## config.mk

```make
export PLATFORM = ihp-sg13g2
export DESIGN_NAME = fault_monitor_regs_flat
export DESIGN_NICKNAME = d
export VERILOG_FILES = /design/src/rtl/fault_monitor_regs_if.sv /design/src/rtl/fault_monitor_regs.sv /design/src/flat_wrapper.sv
export SDC_FILE = /design/constraint.sdc
export NUM_CORES = 1
export LEC_CHECK = 0
export BUFFER_PORTS_ARGS = -buffer_cell sg13g2_buf_4
export CELL_PAD_IN_SITES_DETAIL_PLACEMENT = 0
export CELL_PAD_IN_SITES_GLOBAL_PLACEMENT = 1
export CORE_ASPECT_RATIO = 0.7
export CORE_MARGIN = 20
export CORE_UTILIZATION = 49
export CTS_BUF_LIST = sg13g2_buf_4 sg13g2_buf_8
export CTS_CLUSTER_DIAMETER = 40
export DETAILED_ROUTE_END_ITERATION = 16
export PLACE_DENSITY_LB_ADDON = 0.1
export SLEW_MARGIN = 25
export SYNTH_ARGS = -nofsm -noshare
export SYNTH_HDL_FRONTEND = slang
export SYNTH_SLANG_ARGS = --single-unit
```

## constraint.sdc

```tcl
create_clock -name clk_100m -period 12.12 [get_ports clk_100m]
set_input_delay 3.636 -clock clk_100m [delete_from_list [all_inputs] [get_ports clk_100m]]
set_output_delay 3.636 -clock clk_100m [all_outputs]
set_load 0.01 [all_outputs]
```

## src/rtl/fault_monitor_regs_if.sv

```systemverilog
// SPI write-bus bundle feeding the fault/alert register bank.
interface fault_monitor_regs_if;
    logic [31:0] data_mosi;
    logic        data_mosi_rdy;
    logic [15:0] addr;

    modport master (output data_mosi, output data_mosi_rdy, output addr);
    modport slave  (input  data_mosi, input  data_mosi_rdy, input  addr);
endinterface

```

## src/rtl/fault_monitor_regs.sv

```systemverilog
// Fault/alert register bank: synchronised, debounced fault inputs with sticky W1C flags,
// first-fault capture and a maskable level interrupt.
module fault_monitor_regs #(
    parameter int unsigned N_CH            = 16,
    parameter int unsigned DEB_W           = 8,
    parameter int unsigned DEB_CYCLES      = 100,
    parameter logic [15:0] ADDR_FLT_STICKY = 16'h0040,
    parameter logic [15:0] ADDR_FLT_MASK   = 16'h0041,
    parameter logic [15:0] ADDR_FLT_POL    = 16'h0042,
    parameter logic [15:0] ADDR_FLT_FIRST  = 16'h0043
) (
    input  logic                  clk_100m,
    input  logic                  rst_syn,
    input  logic [N_CH-1:0]       flt_in,
    fault_monitor_regs_if.slave   wr_bus,
    output logic [31:0]           flt_live_reg,
    output logic [31:0]           flt_sticky_reg,
    output logic [31:0]           flt_mask_reg,
    output logic [31:0]           flt_pol_reg,
    output logic [31:0]           flt_first_reg,
    output logic                  flt_irq
);
    localparam int unsigned       IDX_W    = 5;
    localparam logic [DEB_W-1:0]  DEB_LAST = DEB_W'(DEB_CYCLES - 1);
    localparam logic [N_CH-1:0]   CH_ONES  = '1;

    logic [N_CH-1:0]             sync1, sync2, asserted, live;
    logic [N_CH-1:0][DEB_W-1:0]  cnt;
    logic [N_CH-1:0]             sticky, mask, pol, sticky_nxt, rise;
    logic                        first_valid;
    logic [IDX_W-1:0]            first_idx, rise_idx;
    logic                        irq;
    logic                        wr_sticky, wr_mask, wr_pol, wr_first;
    logic [N_CH-1:0]             wr_data;
    logic                        unused_data_hi;

    // Write decode; only the low N_CH data bits reach any register
    assign wr_sticky      = wr_bus.data_mosi_rdy && (wr_bus.addr == ADDR_FLT_STICKY);
    assign wr_mask        = wr_bus.data_mosi_rdy && (wr_bus.addr == ADDR_FLT_MASK);
    assign wr_pol         = wr_bus.data_mosi_rdy && (wr_bus.addr == ADDR_FLT_POL);
    assign wr_first       = wr_bus.data_mosi_rdy && (wr_bus.addr == ADDR_FLT_FIRST);
    assign wr_data        = wr_bus.data_mosi[N_CH-1:0];
    assign unused_data_hi = ^wr_bus.data_mosi;

    assign asserted = sync2 ^ pol;

    // Two-flop synchroniser
    always_ff @(posedge clk_100m or posedge rst_syn) begin
        if (rst_syn) begin
            sync1 <= '0;
            sync2 <= '0;
        end else begin
            sync1 <= flt_in;
            sync2 <= sync1;
        end
    end

    // Per-channel debounce: a new level must hold DEB_CYCLES consecutive cycles
    always_ff @(posedge clk_100m or posedge rst_syn) begin
        if (rst_syn) begin
            cnt  <= '0;
            live <= '0;
        end else begin
            for (int i = 0; i < int'(N_CH); i++) begin
                if (asserted[i] == live[i]) begin
                    cnt[i] <= '0;
                end else if (cnt[i] == DEB_LAST) begin
                    live[i] <= asserted[i];
                    cnt[i]  <= '0;
                end else begin
                    cnt[i] <= cnt[i] + DEB_W'(1);
                end
            end
        end
    end

    // Sticky update (set beats clear) and lowest newly-set unmasked channel
    always_comb begin
        sticky_nxt = sticky | live;
        if (wr_sticky) begin
            sticky_nxt = sticky_nxt & ~(wr_data & ~live);
        end
        rise     = sticky_nxt & ~sticky & ~mask;
        rise_idx = '0;
        for (int i = int'(N_CH) - 1; i >= 0; i--) begin
            if (rise[i]) begin
                rise_idx = IDX_W'(i);
            end
        end
    end

    always_ff @(posedge clk_100m or posedge rst_syn) begin
        if (rst_syn) begin
            sticky      <= '0;
            mask        <= CH_ONES;
            pol         <= '0;
            first_valid <= 1'b0;
            first_idx   <= '0;
            irq         <= 1'b0;
        end else begin
            sticky <= sticky_nxt;
            if (wr_mask) mask <= wr_data;
            if (wr_pol)  pol  <= wr_data;
            // A capture in the same cycle as a clearing write takes priority
            if (!first_valid && (|rise)) begin
                first_valid <= 1'b1;
                first_idx   <= rise_idx;
            end else if (wr_first) begin
                first_valid <= 1'b0;
                first_idx   <= '0;
            end
            irq <= |(sticky & ~mask);
        end
    end

    assign flt_live_reg   = 32'(live);
    assign flt_sticky_reg = 32'(sticky);
    assign flt_mask_reg   = 32'(mask);
    assign flt_pol_reg    = 32'(pol);
    assign flt_first_reg  = {first_valid, 26'd0, first_idx};
    assign flt_irq        = irq;
endmodule

```

## src/flat_wrapper.sv

```systemverilog
// flat-port wrapper written by rule: the top's interface ports become plain ports
module fault_monitor_regs_flat 
#(
    parameter int unsigned N_CH            = 16,
    parameter int unsigned DEB_W           = 8,
    parameter int unsigned DEB_CYCLES      = 100,
    parameter logic [15:0] ADDR_FLT_STICKY = 16'h0040,
    parameter logic [15:0] ADDR_FLT_MASK   = 16'h0041,
    parameter logic [15:0] ADDR_FLT_POL    = 16'h0042,
    parameter logic [15:0] ADDR_FLT_FIRST  = 16'h0043
)
  (clk_100m, rst_syn, flt_in, flt_live_reg, flt_sticky_reg, flt_mask_reg, flt_pol_reg, flt_first_reg, flt_irq, wr_bus_data_mosi, wr_bus_data_mosi_rdy, wr_bus_addr);
  fault_monitor_regs_if wr_bus_i ();
  input  logic clk_100m;
  input  logic rst_syn;
  input  logic [N_CH-1:0] flt_in;
  output logic [31:0] flt_live_reg;
  output logic [31:0] flt_sticky_reg;
  output logic [31:0] flt_mask_reg;
  output logic [31:0] flt_pol_reg;
  output logic [31:0] flt_first_reg;
  output logic flt_irq;
  input wire logic [$bits(wr_bus_i.data_mosi)-1:0] wr_bus_data_mosi;
  input wire logic [$bits(wr_bus_i.data_mosi_rdy)-1:0] wr_bus_data_mosi_rdy;
  input wire logic [$bits(wr_bus_i.addr)-1:0] wr_bus_addr;
  assign wr_bus_i.data_mosi = wr_bus_data_mosi;
  assign wr_bus_i.data_mosi_rdy = wr_bus_data_mosi_rdy;
  assign wr_bus_i.addr = wr_bus_addr;
  fault_monitor_regs #(.N_CH(N_CH), .DEB_W(DEB_W), .DEB_CYCLES(DEB_CYCLES), .ADDR_FLT_STICKY(ADDR_FLT_STICKY), .ADDR_FLT_MASK(ADDR_FLT_MASK), .ADDR_FLT_POL(ADDR_FLT_POL), .ADDR_FLT_FIRST(ADDR_FLT_FIRST)) u_core (.clk_100m(clk_100m), .rst_syn(rst_syn), .flt_in(flt_in), .wr_bus(wr_bus_i), .flt_live_reg(flt_live_reg), .flt_sticky_reg(flt_sticky_reg), .flt_mask_reg(flt_mask_reg), .flt_pol_reg(flt_pol_reg), .flt_first_reg(flt_first_reg), .flt_irq(flt_irq));
endmodule
```

## ihp-sg13g2_excerpts/config.mk

```make
# Excerpt of ihp-sg13g2/config.mk
# The design's config.mk overrides what is set with ?=.
export DONT_USE_CELLS += \
sg13g2_lgcp_1 \
sg13g2_sighold \
sg13g2_slgcp_1 \
sg13g2_dfrbp_2
export IO_PLACER_V ?= Metal2
export IO_PLACER_H ?= Metal3
export CORE_MARGIN ?= 17.5
export PLACE_DENSITY ?= 0.65
export MIN_ROUTING_LAYER    ?= Metal2
export MAX_ROUTING_LAYER    ?= Metal5
```

## ihp-sg13g2_excerpts/tech.lef

```lef
# Excerpt of ihp-sg13g2/lef/sg13g2_tech.lef
LAYER Metal1
  TYPE ROUTING ;
  DIRECTION HORIZONTAL ;
  PITCH 0.42 ;
  WIDTH 0.16 ;
END Metal1
LAYER Metal2
  TYPE ROUTING ;
  DIRECTION VERTICAL ;
  PITCH 0.48 ;
  WIDTH 0.20 ;
END Metal2
LAYER Metal3
  TYPE ROUTING ;
  DIRECTION HORIZONTAL ;
  PITCH 0.42 ;
  WIDTH 0.20 ;
END Metal3
LAYER Metal4
  TYPE ROUTING ;
  DIRECTION VERTICAL ;
  PITCH 0.48 ;
  WIDTH 0.20 ;
END Metal4
LAYER Metal5
  TYPE ROUTING ;
  DIRECTION HORIZONTAL ;
  PITCH 0.42 ;
  WIDTH 0.20 ;
END Metal5
# Excerpt of ihp-sg13g2/lef/sg13g2_stdcell.lef
SITE CoreSite
  CLASS CORE ;
  SIZE 0.48 BY 3.78 ;
END CoreSite
```

## ihp-sg13g2_excerpts/setRC.tcl

```tcl
# Excerpt of ihp-sg13g2/setRC.tcl
# Resistance in kohm and capacitance in pF, per um of wire. Final timing uses extracted values instead.
set_layer_rc -layer Metal2 -resistance 2.53519E-03 -capacitance 1.69121E-04
set_layer_rc -layer Metal3 -resistance 1.54329E-03 -capacitance 1.82832E-04
set_layer_rc -layer Metal4 -resistance 6.31424E-04 -capacitance 1.66454E-04
set_layer_rc -layer Metal5 -resistance 6.84051E-04 -capacitance 8.57431E-05
set_wire_rc -signal -resistance 2.07259E-03 -capacitance 1.73072E-04
set_wire_rc -clock -resistance 2.48603E-03 -capacitance 1.44812E-04
```

## ihp-sg13g2_excerpts/cells.lib

```liberty
/* Excerpt of the cell library that the flow read, with its values unchanged. It holds, for a
   selection of cell families, the type with the most total area after synthesis of run 1. Some
   cells of the worst setup path after synthesis of run 1 are included. Some of that path's arcs
   have their delay table, with only the index points near the path's slews and loads. Of an arc's
   conditions, only those that set its delay on the path are kept. The other tables are samples, cut
   to their first index points. Everything else is left out. */
/* ihp-sg13g2/lib/sg13g2_stdcell_typ_1p20V_25C.lib */
library (sg13g2_stdcell_typ_1p20V_25C) {
  delay_model : table_lookup;
  capacitive_load_unit (1,pf);
  leakage_power_unit : "1pW";
  time_unit : "1ns";
  voltage_unit : "1V";
  input_threshold_pct_fall : 50;
  input_threshold_pct_rise : 50;
  nom_temperature : 25;
  nom_voltage : 1.2;
  output_threshold_pct_fall : 50;
  output_threshold_pct_rise : 50;
  slew_lower_threshold_pct_fall : 20;
  slew_lower_threshold_pct_rise : 20;
  slew_upper_threshold_pct_fall : 80;
  slew_upper_threshold_pct_rise : 80;
  operating_conditions (sg13g2_stdcell_typ_1p20V_25C) {
    process : 1;
    temperature : 25;
    voltage : 1.2;
  }
  lu_table_template (TIMING_DELAY_7x7ds1) {
    variable_1 : input_net_transition;
    variable_2 : total_output_net_capacitance;
  }
  power_lut_template (passive_POWER_7x1ds1) {
    variable_1 : input_transition_time;
  }
  cell (sg13g2_buf_8) {
    area : 23.5872;
    pin (X) {
      direction : "output";
      function : "A";
      max_capacitance : 2.4;
      timing () {
        related_pin : "A";
        timing_sense : positive_unate;
        timing_type : combinational;
        cell_rise (TIMING_DELAY_7x7ds1) {
          index_1 ("0.0186, 0.0966, 0.174");
          index_2 ("0.001, 0.1872, 0.312");
          values ( \
            "0.0558704, 0.128711, 0.172578", \
            "0.0936785, 0.167695, 0.211413", \
            "0.118276, 0.194256, 0.23788" \
          );
        }
      }
    }
    pin (A) {
      direction : "input";
      capacitance : 0.00856578;
    }
  }
  cell (sg13g2_dfrbpq_1) {
    area : 48.9888;
    cell_leakage_power : 510.516;
    pin (Q) {
      direction : "output";
      function : "IQ";
      max_capacitance : 0.3;
    }
    pin (CLK) {
      direction : "input";
      capacitance : 0.00276968;
      internal_power () {
        rise_power (passive_POWER_7x1ds1) {
          index_1 ("0.0186, 0.0966");
          values ( \
            "0.0110468, 0.0106605" \
          );
        }
      }
    }
    pin (D) {
      direction : "input";
      capacitance : 0.00141962;
    }
    pin (RESET_B) {
      direction : "input";
      capacitance : 0.00508666;
    }
    ff (IQ,IQN) {
      clear : "RESET_B'";
      clocked_on : "CLK";
      next_state : "D";
    }
  }
  cell (sg13g2_mux2_1) {
    area : 18.144;
    pin (X) {
      direction : "output";
      function : "(!S*A0)+(S*A1)";
      max_capacitance : 0.3;
      timing () {
        related_pin : "S";
        timing_sense : negative_unate;
        timing_type : combinational;
        when : "(A0 * !A1)";
        cell_fall (TIMING_DELAY_7x7ds1) {
          index_1 ("0.0186, 0.0966, 0.174");
          index_2 ("0.001, 0.0234, 0.039");
          values ( \
            "0.138607, 0.204684, 0.240811", \
            "0.171992, 0.237997, 0.274246", \
            "0.193266, 0.259153, 0.295551" \
          );
        }
      }
    }
    pin (A0) {
      direction : "input";
      capacitance : 0.00278055;
    }
    pin (A1) {
      direction : "input";
      capacitance : 0.00288461;
    }
    pin (S) {
      direction : "input";
      capacitance : 0.00505031;
    }
  }
  cell (sg13g2_nand4_1) {
    area : 10.8864;
    pin (Y) {
      direction : "output";
      function : "!(A*B*C*D)";
      max_capacitance : 0.3;
      timing () {
        related_pin : "D";
        timing_sense : negative_unate;
        timing_type : combinational;
        cell_fall (TIMING_DELAY_7x7ds1) {
          index_1 ("0.0186, 0.0966, 0.174, 0.3294");
          index_2 ("0.001, 0.0234");
          values ( \
            "0.0829563, 0.26089", \
            "0.108794, 0.289985", \
            "0.1265, 0.313436", \
            "0.15249, 0.354015" \
          );
        }
      }
    }
    pin (A) {
      direction : "input";
      capacitance : 0.00287103;
    }
    pin (B) {
      direction : "input";
      capacitance : 0.00301034;
    }
    pin (C) {
      direction : "input";
      capacitance : 0.00302907;
    }
    pin (D) {
      direction : "input";
      capacitance : 0.00299934;
    }
  }
  cell (sg13g2_nor2_1) {
    area : 7.2576;
    cell_leakage_power : 82.9235;
    pin (Y) {
      direction : "output";
      function : "!(A+B)";
      max_capacitance : 0.3;
    }
    pin (A) {
      direction : "input";
      capacitance : 0.00304068;
    }
    pin (B) {
      direction : "input";
      capacitance : 0.00291906;
    }
  }
  cell (sg13g2_nor2b_2) {
    area : 12.7008;
    pin (Y) {
      direction : "output";
      function : "!(A+!B_N)";
      max_capacitance : 0.6;
      timing () {
        related_pin : "B_N";
        timing_sense : positive_unate;
        timing_type : combinational;
        cell_rise (TIMING_DELAY_7x7ds1) {
          index_1 ("0.0966, 0.174, 0.3294");
          index_2 ("0.001, 0.0468");
          values ( \
            "0.116584, 0.252127", \
            "0.14183, 0.278166", \
            "0.178896, 0.316831" \
          );
        }
      }
    }
    pin (A) {
      direction : "input";
      capacitance : 0.00567165;
    }
    pin (B_N) {
      direction : "input";
      capacitance : 0.00268047;
    }
  }
  cell (sg13g2_nor4_2) {
    area : 21.7728;
    pin (Y) {
      direction : "output";
      function : "!(A+B+C+D)";
      max_capacitance : 0.6;
      timing () {
        related_pin : "A";
        timing_sense : negative_unate;
        timing_type : combinational;
        cell_rise (TIMING_DELAY_7x7ds1) {
          index_1 ("0.0186, 0.0966, 0.174");
          index_2 ("0.001, 0.0468, 0.078");
          values ( \
            "0.111204, 0.386114, 0.570494", \
            "0.13666, 0.41212, 0.597162", \
            "0.153314, 0.431654, 0.616906" \
          );
        }
      }
    }
    pin (A) {
      direction : "input";
      capacitance : 0.00575888;
    }
    pin (B) {
      direction : "input";
      capacitance : 0.00571716;
    }
    pin (C) {
      direction : "input";
      capacitance : 0.00567206;
    }
    pin (D) {
      direction : "input";
      capacitance : 0.00553397;
    }
  }
  cell (sg13g2_xnor2_1) {
    area : 14.5152;
    cell_leakage_power : 194.767;
    pin (Y) {
      direction : "output";
      function : "!(A^B)";
      max_capacitance : 0.3;
    }
    pin (A) {
      direction : "input";
      capacitance : 0.00562179;
    }
    pin (B) {
      direction : "input";
      capacitance : 0.00508831;
    }
  }
}
```

; Use of the excerpt's cells after synthesis of run 1
[synth_cell_usage]
columns = cell, n, total_area_um2
row1 = dfrbpq_1, 230, 11267.4
row2 = xnor2_1, 80, 1161.2
row3 = nor2_1, 152, 1103.2
row4 = mux2_1, 35, 635.0
row5 = nand4_1, 21, 228.6
row6 = nor4_2, 4, 87.1
row7 = buf_8, 3, 70.8
row8 = nor2b_2, 1, 12.7
row9 = other types (21), 452, 4189.1
row10 = total, 978, 18755.2

; Worst setup path after synthesis of run 1, arc by arc
; Ideal clock, no wire load.
[synth_path_start]
kind = input to register
port_arrival_ns = 3.6360
[synth_arcs]
columns = cell, arc, edges, in_slew_ns, output_load_pF, cell_delay_ns
row1 = nor4_2, A -> Y, fall -> rise, 0.0000, 0.0062, 0.1366
row2 = nand4_1, D -> Y, rise -> fall, 0.1139, 0.0081, 0.1705
row3 = nor4_2, D -> Y, fall -> rise, 0.1298, 0.0058, 0.1240
row4 = nor2b_2, B_N -> Y, rise -> rise, 0.1228, 0.0087, 0.1480
row5 = buf_8, A -> X, rise -> rise, 0.0561, 0.0393, 0.0891
row6 = buf_8, A -> X, rise -> rise, 0.0344, 0.0510, 0.0832
row7 = mux2_1, S -> X, rise -> fall, 0.0391, 0.0014, 0.1487
[synth_path_end]
arrival_ns = 4.5360
required_time_ns = 11.9980
slack_ns = 7.4620

==> results of run 1 <==
[sequential cells by signal, indices dropped and copies added, names as in the netlist]
name,flops
u_core.cnt,128
u_core.flt_irq,1
u_core.sync2,16
u_core.first_valid,1
u_core.mask,16
u_core.sticky,16
u_core.sync1,16
u_core.pol,16
u_core.live,16
u_core.first_idx,4
[logic make-up (layout without fill, tap and decap cells)]
group | after synthesis | after routing | share of synthesized area [%]
multiplexers | 35 | 35 | 3.39
buffers and inverters | 150 | 274 | 5.83
AND/OR/NAND/NOR | 368 | 368 | 16.7
XOR/XNOR | 144 | 144 | 11.1
other | 1 | 91 | 0.0387
AO/OA/AOI/OAI | 50 | 50 | 2.85
flip-flops | 230 | 230 | 60.1
[per-stage QoR]
stage,cell area [um2],power [W]
CTS,22000,0.00168
finish,22000,0.00167
global route,22000,0.00172
detailed placement,20600,0.00111
floorplan,19400,0.00111
global placement,20600,0.00111
[where the power goes]
part | internal [W] | total [W] | switching, W
registers | 0.00104 | 0.00105 | 0.00000720
clock network | 0.000348 | 0.000569 | 0.000220
logic | 0.0000204 | 0.0000518 | 0.0000313
[final cells by class]
class	instances	share of cell area [%]
clock buffer	56	5.99
inverter	36	0.889
timing repair buffer	165	9.39
multi-input combinational	597	29.0
clock inverter	17	0.634
tie	91	3.00
sequential	230	51.1
[per-layer routing]
| metal | vias to the layer above | track usage, % | wire length, um |
|---|---|---|---|
| Metal1 | 3611 | - | - |
| Metal2 | 2830 | 17.3 | 17200 |
| Metal3 | 24 | 13.3 | 15000 |
| Metal4 | 0 | 0 | 89 |
| Metal5 | - | 0 | 0 |
[worst max-delay path: stages]
cell and delay [ps]:
buf_4 60, inv_1 130, buf_1 220, buf_1 210
buf_1 200, buf_1 170, buf_1 210, buf_1 230
buf_1 260
[worst paths after layout]
check | start | end | slack (ps) | depth (start not counted)
worst max register to register | u_core.live[13] | u_core.first_idx[0] | 10890 | 5
worst min-delay path | u_core.sync1[1] | u_core.sync2[1] | 190 | 0
worst max-delay path | rst_syn | u_core.cnt[82] | 6890 | 9
min in group asynchronous | rst_syn | u_core.cnt[29] | 3690 | 2
worst min register to register | u_core.sync1[1] | u_core.sync2[1] | 190 | 0
max in group clk_100m | wr_bus_addr[9] | u_core.pol[2] | 7170 | 7
[synthesized netlist by cell type, drive strengths merged]
| master | instances | area (um2) |
|---|---|---|
| dfrbpq | 230 | 11300 |
| nor2 | 152 | 1100 |
| buf | 114 | 898 |
| xnor2 | 80 | 1160 |
| nand2 | 73 | 533 |
| xor2 | 64 | 929 |
| inv | 36 | 196 |
| nand3 | 36 | 327 |
| mux2 | 35 | 635 |
| and2 | 22 | 200 |
| nand4 | 21 | 229 |
| nor4 | 21 | 272 |
| nand2b | 19 | 172 |
| o21ai | 19 | 172 |
| a21o | 17 | 216 |
| nand3b | 16 | 203 |
| a22oi | 8 | 86.8 |
| a21oi | 5 | 45.4 |
| nor2b | 3 | 30.8 |
| and4 | 2 | 29.0 |
| or2 | 2 | 18.1 |
| a221oi | 1 | 14.5 |
| nor3 | 1 | 9.07 |
| tielo | 1 | 7.26 |
==> flow_metrics.tcl, run 1 <==
set metrics [dict create \
    ys_warn_count 1 \
    syn_avg_cell_area_um2 19.2 \
    powerDensity_mw_per_mm2 75.8 \
    clk_latency_ps 280 \
    synth_cells 978 \
    cts_sinks 230 \
    max_clock_freq_ghz 0.191 \
    dpl.cell_count 1119 \
    holdWs_ps 193 \
    worst_pin_slew_ps 275 \
    grt_start_max_net_pins 9 \
    initial_core_util_pct 50.6 \
    postCtsSetupBuffers 0 \
    finalSetupTns_ps 0 \
    cts_tree "built" \
    worstPathArrival_ps 5320 \
    worstPathRequired_ps 12210 \
    via_count 6465 \
    drt_iter0_drc 180 \
    crit_path_start_kind "primary input" \
    hpwl_mm 25.5 \
    ir_drop_v 0.000763 \
    crit_type "primary input to async pin" \
    antenna_cells 0 \
    ant_nets 0 \
    pre_cts_ws_ps 6560 \
    hold_buffers 0 \
    fillCellCount 1863 \
    fin_worst_skew_ps 8.75 \
    final_cell_mix "dfrbpq_1 (230), nor2_1 (152), buf_4 (120)" \
    area_delta_synth_final_pct 17.5 \
    io_buffer_count 120 \
    multi_input_comb_area_mm2 0.00639 \
    max-cap-violations 0 \
    die_area_mm2 0.0558 \
    hp-class "register to register" \
    timing.final.crit_share_pct 43.2 \
    fin_ws_ps 6890 \
    cts.path.max_buffers 3 \
    drt_pre_antenna_iters 4 \
    gr-total-overflow 0 \
    cp-end-kind "async pin" \
    regArea_mm2 0.0113 \
    final_common_cell "dfrbpq_1" \
    setup_violations 0 \
    drive_gt1_share_pct 16.4 \
    cts-buffers-inserted 46 \
    ys_ff_latch 230 \
    ios 228 \
    cts_max_level 3 \
    antenna_found_initial 0 \
    ys_seq_area_share_pct 60.1 \
    final_nets 1234 \
    stdcell_count 1192 \
    die_y_um 204 \
    crit_fanout 8 \
    coreArea_mm2 0.0370 \
    avgViaCountPerCell 5.42 \
    wl_per_cell_um 27.1 \
    synth_cell_types 29 \
    routed_wl_mm 32.3 \
    syn_area_mm2 0.0188 \
    num_rows 42 \
    track_usage_pct 7.57 \
    grt_pass1_vias 7080 \
    place_congestion 0.570 \
    rsz0062_at_grt "false" \
    drv_slew 0 \
    hold_violations 0 \
    cts_resized 0 \
    clkTransAtPathRegs_ps 30 \
    grt_pass1_wl_mm 49.5 \
    outcome "completed" \
    drv_fanout 0 \
    fin_crit_ps 5230 \
    root_buffer "buf_8" \
    slew_headroom_pct 89.0 \
    die_w_um 274 \
    drt_drc_violations_left 0 \
    p_leak_nw 1080 \
    nWellTaps 0 \
    utilization_pct 59.5 \
]
Power figures use the tool's default switching activity.
==> run 2, diff against run 1 <==
- CORE_UTILIZATION: 49 -> 41
- clock period: 12.12 -> 4.25 ns (I/O delays scaled with it)
==> flow_metrics.tcl, run 2 (synthesis results as in run 1) <==
set metrics [dict create \
    outcome "completed" \
    wl_per_cell_um 27.6 \
    path_cells "buf_4 > nor4_2 > nand4_1 > nor4_1 > nand2_2 > buf_1 > buf_1 > o21ai_1" \
    final_nets 1237 \
    grt_pass1_vias 7107 \
    largest_reg_flops 128 \
    final_cell_mix "dfrbpq_1 (230), nor2_1 (152), buf_4 (120)" \
    fin_crit_ps 2410 \
    crit_slowest_cell "nand4_1" \
    hpwl_mm 26.2 \
    crit_type "primary input to register" \
    io_buffer_count 120 \
    holdWs_ps 191 \
    root_buffer "buf_8" \
    cts_sinks 230 \
    cts_resized 0 \
    coreArea_mm2 0.0444 \
    reg2reg_slack_ps 3030 \
    worstPathRequired_ps 4400 \
    gr-total-overflow 0 \
    fin_worst_skew_ps 6.69 \
    grt_start_max_net_pins 9 \
    timing.final.crit_share_pct 56.6 \
    regMostFlops "u_core.cnt" \
    via_count 6450 \
    track_usage_pct 6.66 \
    avgViaCountPerCell 5.39 \
    crit_path_start_kind "primary input" \
    power_w 0.00478 \
    max_clock_freq_ghz 0.416 \
    antenna_cells 0 \
    num_rows 46 \
    die_area_mm2 0.0647 \
    drt_iter0_drc 177 \
    drive_gt1_share_pct 16.8 \
    cp_common_cell "buf_1" \
    powerDensity_mw_per_mm2 216 \
    clk_latency_ps 280 \
    slew_headroom_pct 84.9 \
    crit_fanout 8 \
    metal3_wirelength_mm 15.6 \
    antenna_found_initial 0 \
    area_delta_synth_final_pct 17.8 \
    drt_drc_violations_left 0 \
    ir_drop_v 0.00276 \
    max-cap-violations 0 \
    finalSetupTns_ps 0 \
    drv_slew 0 \
    cts_max_level 3 \
    hp-class "register to register" \
    routed_wl_mm 33.0 \
    drt_pre_antenna_iters 4 \
    cts_tree "built" \
    crit_buf_inv 3 \
    hold_violations 0 \
    wl_metal4_um 51 \
    rsz0062_at_grt "false" \
    p_leak_nw 1520 \
    hold_buffers 0 \
    ant_nets 0 \
    drv_fanout 0 \
    slowest_delay_ps 200 \
    fillCellCount 2536 \
    worstPathArrival_ps 2550 \
    setup_violations 0 \
    worst_pin_slew_ps 379 \
    cts.path.max_buffers 3 \
    cts-buffers-inserted 47 \
    clkTransAtPathRegs_ps 30 \
    cp-end-kind "register" \
    nWellTaps 0 \
    place_congestion 0.546 \
    postCtsSetupBuffers 0 \
    final_common_cell "dfrbpq_1" \
    initial_core_util_pct 42.2 \
    wl_metal2_mm 17.3 \
    die_w_um 296 \
    die_y_um 219 \
    grt_pass1_wl_mm 49.9 \
    ios 228 \
    path_delay_family "simple AND/OR/NAND/NOR gates" \
]
-- run 2: cell count changes in the layout (fill, tap and decap cells not counted), sizes merged --
cell  previous run  this run
buf            221       224
inv             53        55
-- run 2: metrics by stage --
step                utilization, %  worst slack (ps)  instances  area (um2)
floorplan                        -               795       1068       19400
global placement              46.4              1490       1121       20600
detailed placement            46.4              1490       1121       20600
CTS                           49.8              1810       1197       22100
global route                  49.8              1710       1197       22100
finish                        49.8              1840       1197       22100
-- run 2: area by class of cell --
cell class                 count  area (um2)  area share [%]
clock inverter                19         154           0.698
timing repair buffer         167        2080            9.44
inverter                      36         198           0.895
sequential                   230       11300            51.0
tie                           91         660            2.99
clock buffer                  57        1340            6.08
multi-input combinational    597        6390            28.9
-- run 2: power by group --
group / switching (W) / internal, W / total [W]
sequential: 0.0000197 / 0.00297 / 0.00299
combinational: 0.0000891 / 0.0000586 / 0.000148
clock: 0.000625 / 0.00101 / 0.00164
total: 0.000734 / 0.00404 / 0.00478
-- run 2: final timing paths --
| path | cells past startpoint | from | endpoint |
|---|---|---|---|
| setup / recovery | 8 | wr_bus_addr[9] | u_core.mask[8] |
| hold / removal | 0 | u_core.sync1[4] | u_core.sync2[4] |
| setup reg to reg | 5 | u_core.live[13] | u_core.first_idx[0] |
| hold reg to reg | 0 | u_core.sync1[4] | u_core.sync2[4] |
| max in group asynchronous | 6 | rst_syn | u_core.cnt[77] |
| min in group asynchronous | 2 | rst_syn | u_core.mask[11] |
-- run 2: routing by layer --
metal / up-vias / share of wire, % / GRT usage, %
Metal5: - / 0 / 0
Metal4: 0 / 0.15 / 0
Metal3: 21 / 47 / 11.9
Metal2: 2820 / 52 / 15.1
Metal1: 3609 / - / -
==> run 3, diff against run 2 <==
- CORE_UTILIZATION: 41 -> 45
- clock period: 4.25 -> 2.25 ns (I/O delays scaled with it)
==> flow_metrics.tcl, run 3 (synthesis results as in run 1) <==
set metrics [dict create \
    outcome "completed" \
    slowest_delay_ps 230 \
    drt_drc_violations_left 0 \
    max_clock_freq_ghz 0.568 \
    die_y_um 211 \
    wl_per_cell_um 27.2 \
    ant_nets 0 \
    ff2ff_path_depth 6 \
    timing.final.crit_share_pct 78.3 \
    final_nets 1240 \
    reg2reg_slack_ps 1010 \
    hpwl_mm 25.7 \
    area_delta_synth_final_pct 17.5 \
    drive_gt1_share_pct 16.5 \
    cp_common_cell "nor4_2" \
    io_buffer_count 120 \
    path_cells "buf_4 > nor4_2 > nand4_1 > nor4_2 > nor2b_2 > buf_2 > mux2_1" \
    regMostFlops "u_core.cnt" \
    regArea_mm2 0.0113 \
    cts_resized 0 \
    routed_wl_mm 32.5 \
    fin_worst_skew_ps 9.55 \
    reg2reg_from "u_core.live[3]" \
    die_w_um 284 \
    power_w 0.00884 \
    setup_violations 0 \
    crit_buf_inv 2 \
    num_rows 44 \
    p_leak_nw 1300 \
    max-cap-violations 0 \
    drv_slew 0 \
    antenna_found_initial 0 \
    crit_start "wr_bus_addr[9]" \
    crit_path_end "u_core.pol[8]" \
    final_cell_mix "dfrbpq_1 (230), nor2_1 (152), buf_4 (120)" \
    crit_fanout 7 \
    drt_iter0_drc 192 \
    track_usage_pct 7.09 \
    clk_latency_ps 280 \
    rsz0062_at_grt "false" \
    crit_slowest_cell "nor2b_2" \
    hold_violations 0 \
    cts_sinks 230 \
    ir_drop_v 0.00328 \
    largest_reg_flops 128 \
    crit_type "primary input to register" \
    worst_pin_slew_ps 276 \
    nWellTaps 0 \
    grt_pass1_vias 7097 \
    hp-class "register to register" \
    drv_fanout 0 \
    via_count 6494 \
    root_buffer "buf_8" \
    slew_headroom_pct 89.0 \
    cts.path.max_buffers 3 \
    holdCritStartpoint "u_core.sync1[3]" \
    initial_core_util_pct 46.2 \
    grt_start_max_net_pins 9 \
    worstPathRequired_ps 2410 \
    path_delay_family "simple AND/OR/NAND/NOR gates" \
    regToRegEndpoint "u_core.first_idx[1]" \
    cts_tree "built" \
    final_common_cell "dfrbpq_1" \
    grt_pass1_wl_mm 49.3 \
    antenna_cells 0 \
    hold_buffers 0 \
    cts-buffers-inserted 43 \
    fillCellCount 2155 \
    ios 228 \
    place_congestion 0.547 \
    cp-end-kind "register" \
    multi_input_comb_area_mm2 0.00639 \
    powerDensity_mw_per_mm2 401 \
    finalSetupTns_ps 0 \
    worstPathArrival_ps 1920 \
    cts_max_level 3 \
    coreArea_mm2 0.0406 \
    avgViaCountPerCell 5.43 \
    critical_path_depth 7 \
    crit_path_start_kind "primary input" \
    die_area_mm2 0.0599 \
    clkTransAtPathRegs_ps 30 \
    gr-total-overflow 0 \
    postCtsSetupBuffers 0 \
    fin_crit_ps 1760 \
    drt_pre_antenna_iters 4 \
]
==> run 3: cell types whose count changed in the layout (fill, tap and decap cells not counted) <==
cell	delta
buf_2	+7
buf_8	-2
buf_1	-1
inv_4	-4
inv_2	-5
inv_1	+4
==> run 3: worst min path at each step <==
stage	end	slack (ps)	cells after the start
final	u_core.sync2[3]	190	0
after global routing	u_core.sync2[3]	190	0
after CTS	u_core.sync2[2]	190	0
after detailed placement	u_core.sync2[2]	180	0
after global placement	u_core.sync2[13]	180	0
after floorplan	u_core.sync2[0]	180	0
==> run 3: stage by stage <==
stage                     instances  utilization [%]  hold WS (ps)  cell area [um2]  worst slack (ps)
after floorplan                1068                -           184            19400               356
after global placement         1128             51.0           184            20700               140
after detailed placement       1128             51.0           184            20700               126
after CTS                      1196             54.4           193            22000               437
after global routing           1196             54.4           194            22000               368
final                          1196             54.4           192            22000               489
==> run 3: area by class of cell <==
cell class                 instances  area share, %
inverter                          36          0.914
clock buffer                      54           5.78
tie                               91           3.00
multi-input combinational        597           29.0
sequential                       230           51.1
timing repair buffer             174           9.82
clock inverter                    14          0.420
==> run 3: where the power goes <==
part | internal, W | total, W | switching [W]
logic | 0.000114 | 0.000284 | 0.000170
clock network | 0.00179 | 0.00290 | 0.00111
registers | 0.00562 | 0.00566 | 0.0000381
total | 0.00752 | 0.00884 | 0.00132
==> run 3: routing by layer <==
metal	vias up	global-route usage, %	routed length [um]
Metal3	18	12.8	15400
Metal5	-	0	0
Metal2	2845	15.8	16900
Metal4	0	0	156
Metal1	3631	-	-
